===== src/rtl/baud_rate_generator_if.sv =====
// Control and strobe bundle between the baud-rate generator and the UART
// transmitter/receiver that consume its strobes.
interface baud_rate_generator_if #(
  parameter int OVERSAMPLE = 16
);
  logic                          enable;
  logic                          resync;
  logic [2:0]                    baud_select;
  logic                          sample_ENABLE;
  logic                          tx_ENABLE;
  logic                          mid_ENABLE;
  logic [$clog2(OVERSAMPLE)-1:0] sample_index;

  modport master (
    output enable, resync, baud_select,
    input  sample_ENABLE, tx_ENABLE, mid_ENABLE, sample_index
  );

  modport slave (
    input  enable, resync, baud_select,
    output sample_ENABLE, tx_ENABLE, mid_ENABLE, sample_index
  );
endinterface


===== src/rtl/baud_rate_generator.sv =====
// Fractional baud-rate generator: a phase accumulator yields an oversampling
// strobe with exact average rate, plus bit-rate and mid-bit strobes.
module baud_rate_generator #(
  parameter int CLK_FREQ_HZ = 50_000_000,
  parameter int OVERSAMPLE  = 16,
  parameter int ACC_WIDTH   = 27
) (
  input logic                   clk,
  input logic                   reset,
  baud_rate_generator_if.slave  bus
);

  localparam int                 IDX_W    = $clog2(OVERSAMPLE);
  localparam logic [ACC_WIDTH:0] CLK_F    = (ACC_WIDTH+1)'(CLK_FREQ_HZ);
  localparam logic [IDX_W-1:0]   IDX_LAST = IDX_W'(OVERSAMPLE - 1);
  localparam logic [IDX_W-1:0]   IDX_MID  = IDX_W'(OVERSAMPLE / 2);

  if (longint'(CLK_FREQ_HZ) <= longint'(115200) * longint'(OVERSAMPLE)) begin : g_bad_clk
    $error("CLK_FREQ_HZ must exceed 115200*OVERSAMPLE");
  end
  if (OVERSAMPLE < 4 || OVERSAMPLE > 64 || (OVERSAMPLE & (OVERSAMPLE - 1)) != 0) begin : g_bad_os
    $error("OVERSAMPLE must be a power of two in 4..64");
  end
  if (longint'(CLK_FREQ_HZ) + longint'(115200) * longint'(OVERSAMPLE) - 1
      >= (longint'(1) << ACC_WIDTH)) begin : g_bad_acc
    $error("ACC_WIDTH too small for CLK_FREQ_HZ + max increment");
  end

  // Phase increment per clock: baud * OVERSAMPLE.
  function automatic logic [ACC_WIDTH-1:0] rate_inc(input logic [2:0] sel);
    logic [31:0] baud;
    case (sel)
      3'd0:    baud = 32'd300;
      3'd1:    baud = 32'd1200;
      3'd2:    baud = 32'd4800;
      3'd3:    baud = 32'd9600;
      3'd4:    baud = 32'd19200;
      3'd5:    baud = 32'd38400;
      3'd6:    baud = 32'd57600;
      default: baud = 32'd115200;
    endcase
    return ACC_WIDTH'(baud * 32'(OVERSAMPLE));
  endfunction

  logic [ACC_WIDTH-1:0] acc,   acc_d;
  logic [IDX_W-1:0]     idx,   idx_d;
  logic [2:0]           sel_q, sel_d;
  logic                 sample_q, sample_d;
  logic                 tx_q,     tx_d;
  logic                 mid_q,    mid_d;
  logic [ACC_WIDTH:0]   sum;

  // Next state: resync beats a rate change, which beats enable.
  always_comb begin
    sel_d    = sel_q;
    acc_d    = acc;
    idx_d    = idx;
    sample_d = 1'b0;
    tx_d     = 1'b0;
    mid_d    = 1'b0;
    sum      = {1'b0, acc} + {1'b0, rate_inc(sel_q)};
    if (bus.resync) begin
      acc_d = '0;
      idx_d = '0;
    end else if (bus.baud_select != sel_q) begin
      sel_d = bus.baud_select;
      acc_d = '0;
      idx_d = '0;
    end else if (bus.enable) begin
      if (sum >= CLK_F) begin
        acc_d    = ACC_WIDTH'(sum - CLK_F);
        sample_d = 1'b1;
        if (idx == IDX_LAST) begin
          idx_d = '0;
          tx_d  = 1'b1;
        end else begin
          idx_d = idx + IDX_W'(1);
        end
        mid_d = (idx_d == IDX_MID);
      end else begin
        acc_d = sum[ACC_WIDTH-1:0];
      end
    end
  end

  // State and strobe registers.
  always_ff @(posedge clk or posedge reset) begin
    if (reset) begin
      acc      <= '0;
      idx      <= '0;
      sel_q    <= 3'b000;
      sample_q <= 1'b0;
      tx_q     <= 1'b0;
      mid_q    <= 1'b0;
    end else begin
      acc      <= acc_d;
      idx      <= idx_d;
      sel_q    <= sel_d;
      sample_q <= sample_d;
      tx_q     <= tx_d;
      mid_q    <= mid_d;
    end
  end

  assign bus.sample_ENABLE = sample_q;
  assign bus.tx_ENABLE     = tx_q;
  assign bus.mid_ENABLE    = mid_q;
  assign bus.sample_index  = idx;

endmodule


===== src/flat_wrapper.sv =====
// flat-port wrapper written by rule: the top's interface ports become plain ports
module baud_rate_generator_flat 
#(
  parameter int CLK_FREQ_HZ = 50_000_000,
  parameter int OVERSAMPLE  = 16,
  parameter int ACC_WIDTH   = 27
)
  (clk, reset, bus_enable, bus_resync, bus_baud_select, bus_sample_ENABLE, bus_tx_ENABLE, bus_mid_ENABLE, bus_sample_index);
  baud_rate_generator_if #(.OVERSAMPLE(OVERSAMPLE)) bus_i ();
  input logic clk;
  input logic reset;
  input wire logic [$bits(bus_i.enable)-1:0] bus_enable;
  input wire logic [$bits(bus_i.resync)-1:0] bus_resync;
  input wire logic [$bits(bus_i.baud_select)-1:0] bus_baud_select;
  output wire logic [$bits(bus_i.sample_ENABLE)-1:0] bus_sample_ENABLE;
  output wire logic [$bits(bus_i.tx_ENABLE)-1:0] bus_tx_ENABLE;
  output wire logic [$bits(bus_i.mid_ENABLE)-1:0] bus_mid_ENABLE;
  output wire logic [$bits(bus_i.sample_index)-1:0] bus_sample_index;
  assign bus_i.enable = bus_enable;
  assign bus_i.resync = bus_resync;
  assign bus_i.baud_select = bus_baud_select;
  assign bus_sample_ENABLE = bus_i.sample_ENABLE;
  assign bus_tx_ENABLE = bus_i.tx_ENABLE;
  assign bus_mid_ENABLE = bus_i.mid_ENABLE;
  assign bus_sample_index = bus_i.sample_index;
  baud_rate_generator #(.CLK_FREQ_HZ(CLK_FREQ_HZ), .OVERSAMPLE(OVERSAMPLE), .ACC_WIDTH(ACC_WIDTH)) u_core (.clk(clk), .reset(reset), .bus(bus_i));
endmodule

===== config.mk =====
export PLATFORM = ihp-sg13g2
export DESIGN_NAME = baud_rate_generator_flat
export DESIGN_NICKNAME = d
export VERILOG_FILES = /design/src/rtl/baud_rate_generator_if.sv /design/src/rtl/baud_rate_generator.sv /design/src/flat_wrapper.sv
export SDC_FILE = /design/constraint.sdc
export NUM_CORES = 1
export LEC_CHECK = 0
export BUFFER_PORTS_ARGS = -buffer_cell sg13g2_buf_1
export CAP_MARGIN = 20
export CORE_ASPECT_RATIO = 1.4
export CORE_MARGIN = 20
export CORE_UTILIZATION = 45
export DETAILED_ROUTE_END_ITERATION = 10
export GPL_ROUTABILITY_DRIVEN = 0
export PLACE_DENSITY_LB_ADDON = 0.1
export SLEW_MARGIN = 20
export SYNTH_ARGS = -nofsm -noshare
export SYNTH_HDL_FRONTEND = slang
export SYNTH_SLANG_ARGS = --single-unit

===== constraint.sdc =====
create_clock -name clk -period 5.3 [get_ports clk]
set_input_delay 1.59 -clock clk [delete_from_list [all_inputs] [get_ports clk]]
set_output_delay 1.59 -clock clk [all_outputs]
set_load 0.01 [all_outputs]

; Yosys cells after proc, flatten, opt, wreduce, memory -nomap -nowiden
; Cells that the tools add are included.
[op_classes]
add_sub_neg = 3
multipliers = 0
eq_ne = 9
n_lt_le_gt_ge = 1
n_shift = 0
n_reduce_logical = 5
bitwise = 1
muxes = 27
n_div = 0
[ops]
columns = op, n
row1 = 17-bit case mux with 7 select lines, 1
row2 = 27-bit two-way mux, 4
row3 = 4-bit two-way mux, 9
row4 = 27-bit by 21-bit adder with 28-bit output, 1
row5 = 28-bit by 26-bit greater-or-equal comparator with 1-bit output (second input constant), 1
row6 = 27-bit by 26-bit subtractor with 27-bit output (second input constant), 1
row7 = 1-bit two-way mux, 13
row8 = 3-bit equality test (second input constant), 3
row9 = 4-bit equality test (second input constant), 2
row10 = 3-bit by 2-bit equality test with 1-bit output (second input constant), 2
row11 = 3-bit nonzero test, 2
row12 = 4-bit by 1-bit adder with 4-bit output (second input constant), 1
row13 = 2-bit AND reduction, 2
row14 = 3-bit by 1-bit equality test with 1-bit output (second input constant), 1
row15 = 3-bit zero test, 1
row16 = 3-bit inequality test, 1
row17 = 1-bit NOT, 1
[word_totals]
rom_bits = 0
n_memories = 0
latchBits = 0
inputBits = 7
wordCells = 52
output_inout_bits = 7
mem_bits_rw = 0
reg_bits = 37

; Logic depth before layout (Yosys ltp)
; Gate-level depths: netlist of the first run.
[depth]
depth_word = 13
mapped_depth = 20
ltp_nobuf = 12

; Least setup slack after synthesis of the first run
; No wires, ideal clock.
[synth_timing]
path_type = input-to-reg
start = input port bus_baud_select[2]
end = register u_core.acc[23]
arrival_ns = 2.455
stages = 7
path_buffers = 0
required_ns = 5.183
setup_slack_ns = 2.729
cell_sequence = xor2_1 nor4_1 nand2_1 inv_1 o21ai_1 o21ai_1 a21o_1
[synth_via]
elab_chain_cells = 3
[synth_rtl]
columns = element, line_no
row1 = "start, declared", flat_wrapper.sv:14  ; input wire logic [$bits(bus_i.baud_select)-1:0] bus_baud_select;
row2 = 3-bit inequality test (*), baud_rate_generator.sv:65  ; end else if (bus.baud_select != sel_q) begin
row3 = 27-bit two-way mux, baud_rate_generator.sv:65
row4 = 27-bit two-way mux, baud_rate_generator.sv:62  ; if (bus.resync) begin
row5 = "end signal, assigned", baud_rate_generator.sv:89  ; acc <= '0;
row6 = "end signal, assigned", baud_rate_generator.sv:96  ; acc <= acc_d;
row7 = "end, declared", baud_rate_generator.sv:45  ; logic [ACC_WIDTH-1:0] acc, acc_d;
; Every way passes the cells marked *; elsewhere a longest branch is shown, timed or not.
; A chain may end at the register's enable or synchronous reset.

; Worst setup path in the final report of the first run
[layout_timing]
start = register u_core.sel_q[0]
end = register u_core.acc[14]
[layout_via]
elab_chain_cells = 8
[layout_rtl]
columns = element, line_no
row1 = "start, declared", baud_rate_generator.sv:47  ; logic [2:0] sel_q, sel_d;
row2 = "start signal, assigned", baud_rate_generator.sv:98  ; sel_q <= sel_d;
row3 = 3-bit equality test (tied with other cells), baud_rate_generator.sv:32  ; case (sel)
row4 = 17-bit case mux with 7 select lines, baud_rate_generator.sv:32
row5 = 27-bit by 21-bit adder with 28-bit output, baud_rate_generator.sv:61  ; sum = {1'b0, acc} + {1'b0, rate_inc(sel_q)};
row6 = 27-bit by 26-bit subtractor with 27-bit output / 28-bit by 26-bit greater-or-equal comparator with 1-bit output (equally long branches), "baud_rate_generator.sv:71, baud_rate_generator.sv:70"
row7 = 27-bit two-way mux, baud_rate_generator.sv:70  ; if (sum >= CLK_F) begin
row8 = 27-bit two-way mux, baud_rate_generator.sv:69  ; end else if (bus.enable) begin
row9 = 27-bit two-way mux, baud_rate_generator.sv:65
row10 = 27-bit two-way mux, baud_rate_generator.sv:62
; Parallel ways exist; a longest one is shown, timed or not. The select of a mux whose other input is x is not followed.

==> flow_summary.yaml, run 1 <==
outcome:
  outcome: "complete, no violations"
timing:
  drv_fanout: 0
  worst_pin_slew_ns: 0.6032
  relSlewSlack: 0.7594
  finalSetupTns_ns: 0
  hold_viol_final: 0
  grt_setup_unrepaired: "no"
  setup_violations: 0
  drv_slew: 0
  holdWs_ns: 0.3132
  skew_ns: 0.006203
  post-route-min-period_ns: 3.149
  fmax_mhz: 317.6
  finalCritPeriodShare: 0.5941
clock_tree:
  cts_resized: 0
  path_clk_slew_ns: 0.04
  clk_latency_ns: 0.22
  postCtsSetupBuffers: 0
  numClockSinks: 31
  cts-root-buf: "buf_4"
  h-tree-depth: 3
  cts_buffer_depth: 2
  cts_buffers: 9
  tritoncts: "done"
  holdBufCountCts: 0
placement:
  port-buffer-count: 13
  place_hpwl_um: 10680
power_and_ir_drop:
  power_density_nw_per_um2: 89.49
  leakage_uw: 0.4682
  ir_worst_vdd_mv: 1.270
logic_synthesis:
  yosys-top-cells-area: "dfrbpq_1 24%, o21ai_1 6.4%, nor2_1 6.4%, a21oi_1 6.0%, xnor2_1 5.2%"
  syn_inst: 518
  synth_most_common_cell: "nor2_1"
  synth-main-ff-cell: "dfrbpq_1"
  syn_area_per_cell_um2: 12.34
  synthTopCellsByCount: "56 x nor2_1, 45 x o21ai_1, 42 x a21oi_1"
  syn_area_um2: 6394
  yosys_warnings: 1
  synth_top_cell_area_share: 0.2375
  ys_ff_latch: 31
  seq_area_frac_synth: 0.2375
  synth_nets: 525
  ys_types: 40
  synth_top_area_cell: "dfrbpq_1"
global_route:
  overflow: 0
  grt_pass1_vias: 3619
  grt_pass1_wl_um: 22200
  grt_usage: 0.07451
  antenna_found_initial: 0
  grt_max_degree: 9
detailed_routing:
  wl_per_cell_um: 25.44
  wirelength_um: 13580
  wl_metal4_um: 598
  route.metal3.wl_um: 5485
  vias_per_cell: 7.022
  dr.pass1.iters: 4
  route.layer.metal2.wl_um: 7476
  dr.first_iter.drc_count: 309
  drc: 0
  vias: 3750
  antenna_left: 0
die:
  fp-row-count: 36
  num_io_pins: 14
  start_util: 0.4684
  nWellTaps: 0
  die-width_um: 140.7
  core_um2: 13650
  die_y_um: 181.0
  dieArea_um2: 25480
layout:
  n_fill_cell: 873
  seqCellArea_um2: 1519
  diodes: 0
  utilization: 0.4678
  areaGrowthSynthToFinish_pct: -0.1135
  drive_above_1_share: 0.04682
  nets: 542
  multiInputGateArea_um2: 4175
setup_path:
  cp_num_buf_inv: 6
  worstPathCellList: "buf_1 -> buf_1 -> buf_1 -> buf_1 -> nor2b_1 -> a22oi_1 -> a21o_1 -> and3_1 -> or3_1 -> buf_1 -> a221oi_1 -> and4_1 -> nor3_2 -> a21o_2 -> buf_1 -> nand3_1 -> a221oi_1 -> a21o_1"
  cpMaxStageDelayCell: "dfrbpq_1"
  crit_family: "buffers and inverters"
  worstSetupEndpointType: "register"
  cp-start-kind: "register"
  critPathKind: "register to register"
  path_common_cell: "buf_1"
  arrival_ns: 3.25
  cpPeakStageDelay_ns: 0.27
  cp_max_fo: 8
  critPathRequiredTime_ns: 5.40
run:
  drv_cap: 0
hold_path:
  hold_class: "register to register"
[routing by layer]
metal   vias to the layer above  GRT usage  share of wire
Metal4                        2          0          0.044
Metal2                     1750     0.2034           0.55
Metal1                     1883          -              -
Metal3                      115     0.1058           0.40
Metal5                        -          0         0.0017
[worst paths after layout]
kind,startpoint,cells after the start,slack (ns),to
min in group asynchronous,reset,2,1.68,u_core.bus.sample_ENABLE$_DFF_PP0_
setup reg to reg,u_core.sel_q[0]$_DFFE_PP0P_,18,2.15,u_core.acc[14]$_DFFE_PP0P_
hold reg to reg,u_core.bus.sample_index[3]$_DFFE_PP0P_,1,0.31,u_core.bus.mid_ENABLE$_DFF_PP0_
hold / removal,u_core.bus.sample_index[3]$_DFFE_PP0P_,1,0.31,u_core.bus.mid_ENABLE$_DFF_PP0_
setup / recovery,u_core.sel_q[0]$_DFFE_PP0P_,18,2.15,u_core.acc[14]$_DFFE_PP0P_
max in group asynchronous,reset,4,3.07,u_core.acc[21]$_DFFE_PP0P_
[registers in the layout (all words and copies together), names as in the netlist]
register and cells:
u_core.sel_q 3, u_core.bus.tx_ENABLE 1, u_core.acc 21, u_core.bus.sample_ENABLE 1, u_core.bus.sample_index 4, u_core.bus.mid_ENABLE 1
[final cells by class]
| class | instances | share of cell area |
|---|---|---|
| Clock buffer | 9 | 0.02045 |
| Clock inverter | 1 | 0.0008523 |
| Inverter | 27 | 0.02358 |
| Multi-Input combinational cell | 410 | 0.6537 |
| Sequential cell | 31 | 0.2378 |
| Timing Repair Buffer | 56 | 0.06364 |
[report_power, final]
part           total [uW]  switching (uW)  internal [uW]
Combinational         124            81.1           43.2
Sequential            325            4.23            320
Clock                 123            59.7           62.6
Total                 572             145            426
[through the flow]
stage	worst slack, ns	cells	area [um2]	power, uW
finish	2.152	534	6387	571.6
global route	1.858	534	6387	598.1
CTS	2.164	534	6387	574.0
detailed placement	2.177	524	6251	450.4
global placement	2.213	524	6251	450.5
floorplan	2.729	518	6394	427.4
[cells by family after synthesis]
family,share of synthesized area
and+or+nand+nor,0.3363
AOI/OAI and AO/OA,0.2179
buffers and inverters,0.1095
xor gates and xnor gates,0.07038
DFF,0.2375
muxes,0.02838
[worst reg2reg max path, delay by kind of cell, from the launching register on]
family	cells	stage delay (ns)
and+or+nand+nor	6	0.80
buffers and inverters	6	1.17
DFF	1	0.27
AOI/OAI and AO/OA	6	0.81
[cells in the final DEF, fill, tap and decap left out, types with 4 or more instances in the layout]
master,netlist,final
nor2_1,56,56
buf_1,32,56
o21ai_1,45,45
a21oi_1,42,42
nand2_1,40,40
dfrbpq_1,31,31
nand3_1,30,30
nor3_1,27,27
inv_1,25,26
xnor2_1,23,23
a221oi_1,16,16
a21o_1,15,15
nor4_1,11,11
nand2b_1,10,10
nand4_1,10,10
a22oi_1,10,10
mux2_1,10,10
buf_4,3,9
or2_1,8,8
xor2_1,8,8
nand3b_1,7,7
nor2b_1,7,7
or4_1,6,6
and3_1,5,5
or3_1,4,4
and2_1,4,4
a21oi_2,4,4
Note: power is estimated with default switching activity, not from simulation.
==> run 2: changes to the inputs <==
- clock period: 5.3 -> 3 ns (I/O delays scaled with it)
==> flow_summary.yaml, run 2 (same netlist as run 1, synthesis figures left out) <==
setup_path:
  worstPathCellList: "buf_1 -> buf_2 -> nand2_1 -> o21ai_1 -> nand4_1 -> a21oi_1 -> nor2_1 -> a21oi_2 -> nor2_2 -> a221oi_1 -> a21o_2 -> buf_1 -> nand3_1 -> a221oi_1 -> a21o_1"
  critPathKind: "register to register"
  cp_max_fo: 8
  worstSetupEndpointType: "register"
  cpMaxStageDelayCell: "a221oi_1"
  arrival_ns: 2.92
  crit_start: "u_core.sel_q[0]$_DFFE_PP0P_"
  cpPeakStageDelay_ns: 0.31
  critPathRequiredTime_ns: 3.10
  cp-start-kind: "register"
  rr_startpoint: "u_core.sel_q[0]$_DFFE_PP0P_"
global_route:
  overflow: 0
  grt_pass1_wl_um: 23030
  grt_pass1_vias: 3672
  grt_max_degree: 9
  antenna_found_initial: 0
  grt_usage: 0.07850
detailed_routing:
  wl_per_cell_um: 25.44
  wl_metal4_um: 1130
  route.layer.metal2.wl_um: 7293
  route.metal3.wl_um: 5476
  dr.pass1.iters: 5
  vias_per_cell: 6.837
  drc: 0
  dr.first_iter.drc_count: 288
  antenna_left: 0
  wirelength_um: 13910
  vias: 3740
timing:
  relSlewSlack: 0.8655
  fmax_mhz: 355.2
  drv_slew: 0
  drv_fanout: 0
  post-route-min-period_ns: 2.815
  worst_pin_slew_ns: 0.3374
  hold_viol_final: 0
  finalCritPeriodShare: 0.9384
  skew_ns: 0.005492
  setup_violations: 0
  holdWs_ns: 0.3153
power_and_ir_drop:
  power_density_nw_per_um2: 156.3
  leakage_uw: 0.4633
  ir_worst_vdd_mv: 2.240
clock_tree:
  holdBufCountCts: 0
  tritoncts: "done"
  numClockSinks: 31
  path_clk_slew_ns: 0.04
  cts-root-buf: "buf_4"
  clk_latency_ns: 0.22
  cts_buffers: 9
  postCtsSetupBuffers: 0
  h-tree-depth: 3
  cts_resized: 0
  cts_buffer_depth: 2
layout:
  stdcell_count: 547
  mostFrequentLayoutCell: "buf_1"
  diodes: 0
  layout_common_cells: "59 x buf_1, 56 x nor2_1, 45 x o21ai_1"
  nets: 555
  drive_above_1_share: 0.06581
  areaGrowthSynthToFinish_pct: 1.674
  regMostFlops: "u_core.acc"
  largest_reg_flops: 21
placement:
  dp.cells: 537
  place_hpwl_um: 11190
  port-buffer-count: 13
die:
  die-width_um: 140.7
  fp-row-count: 36
  core_um2: 13650
  dieArea_um2: 25480
  die_y_um: 181.0
  nWellTaps: 0
  num_io_pins: 14
  start_util: 0.4684
hold_path:
  hold_class: "register to register"
  hold_start: "u_core.bus.sample_index[3]$_DFFE_PP0P_"
run:
  drv_cap: 0
outcome:
  outcome: "complete, no violations"
run 2: power breakdown:
group	internal [uW]	switching [uW]
clock	111	105
sequential	566	7.22
combinational	82.3	144
run 2: layout make-up:
cell class	count	area [um2]
clock buffers	9	130.6
clock inverters	1	5.443
fillers	873	7151
inverters	27	150.6
multi-input cells	410	4177
flip-flops and latches	31	1519
repair buffers	69	518.9
run 2: through the flow:
step	cell area, um2	setup slack [ns]	total power, uW	TNS, ns	utilization
after detailed placement	6352	0.1326	802.1	0	0.4653
after floorplan	6394	0.6723	755.0	0	-
after global placement	6352	0.2024	801.2	0	0.4653
final	6501	0.1847	1016	0	0.4762
after global routing	6501	-0.001774	1068	-0.001774	0.4762
after CTS	6488	0.1196	1020	0	0.4753
run 2: worst paths after layout:
path	cells past startpoint	slack [ns]	endpoint
max	15	0.18	u_core.acc[14]$_DFFE_PP0P_
min	1	0.32	u_core.bus.mid_ENABLE$_DFF_PP0_
max reg2reg	15	0.18	u_core.acc[14]$_DFFE_PP0P_
min reg2reg	1	0.32	u_core.bus.mid_ENABLE$_DFF_PP0_
max in group asynchronous	4	1.53	u_core.acc[17]$_DFFE_PP0P_
min in group asynchronous	2	0.90	u_core.bus.tx_ENABLE$_DFF_PP0_
run 2: critical path: cells and delay by family (launching register included):
kind / cells / cell delay (ns)
DFF: 1 / 0.24
AOI/OAI and AO/OA: 7 / 1.28
and+or+nand+nor: 5 / 0.67
buffers and inverters: 3 / 0.52
run 2: layer usage:
metal | share of wire | up-vias | GRT usage
Metal5 | 0.00086 | - | 0
Metal4 | 0.081 | 3 | 0
Metal3 | 0.39 | 130 | 0.1082
Metal2 | 0.52 | 1702 | 0.2186
Metal1 | - | 1905 | -
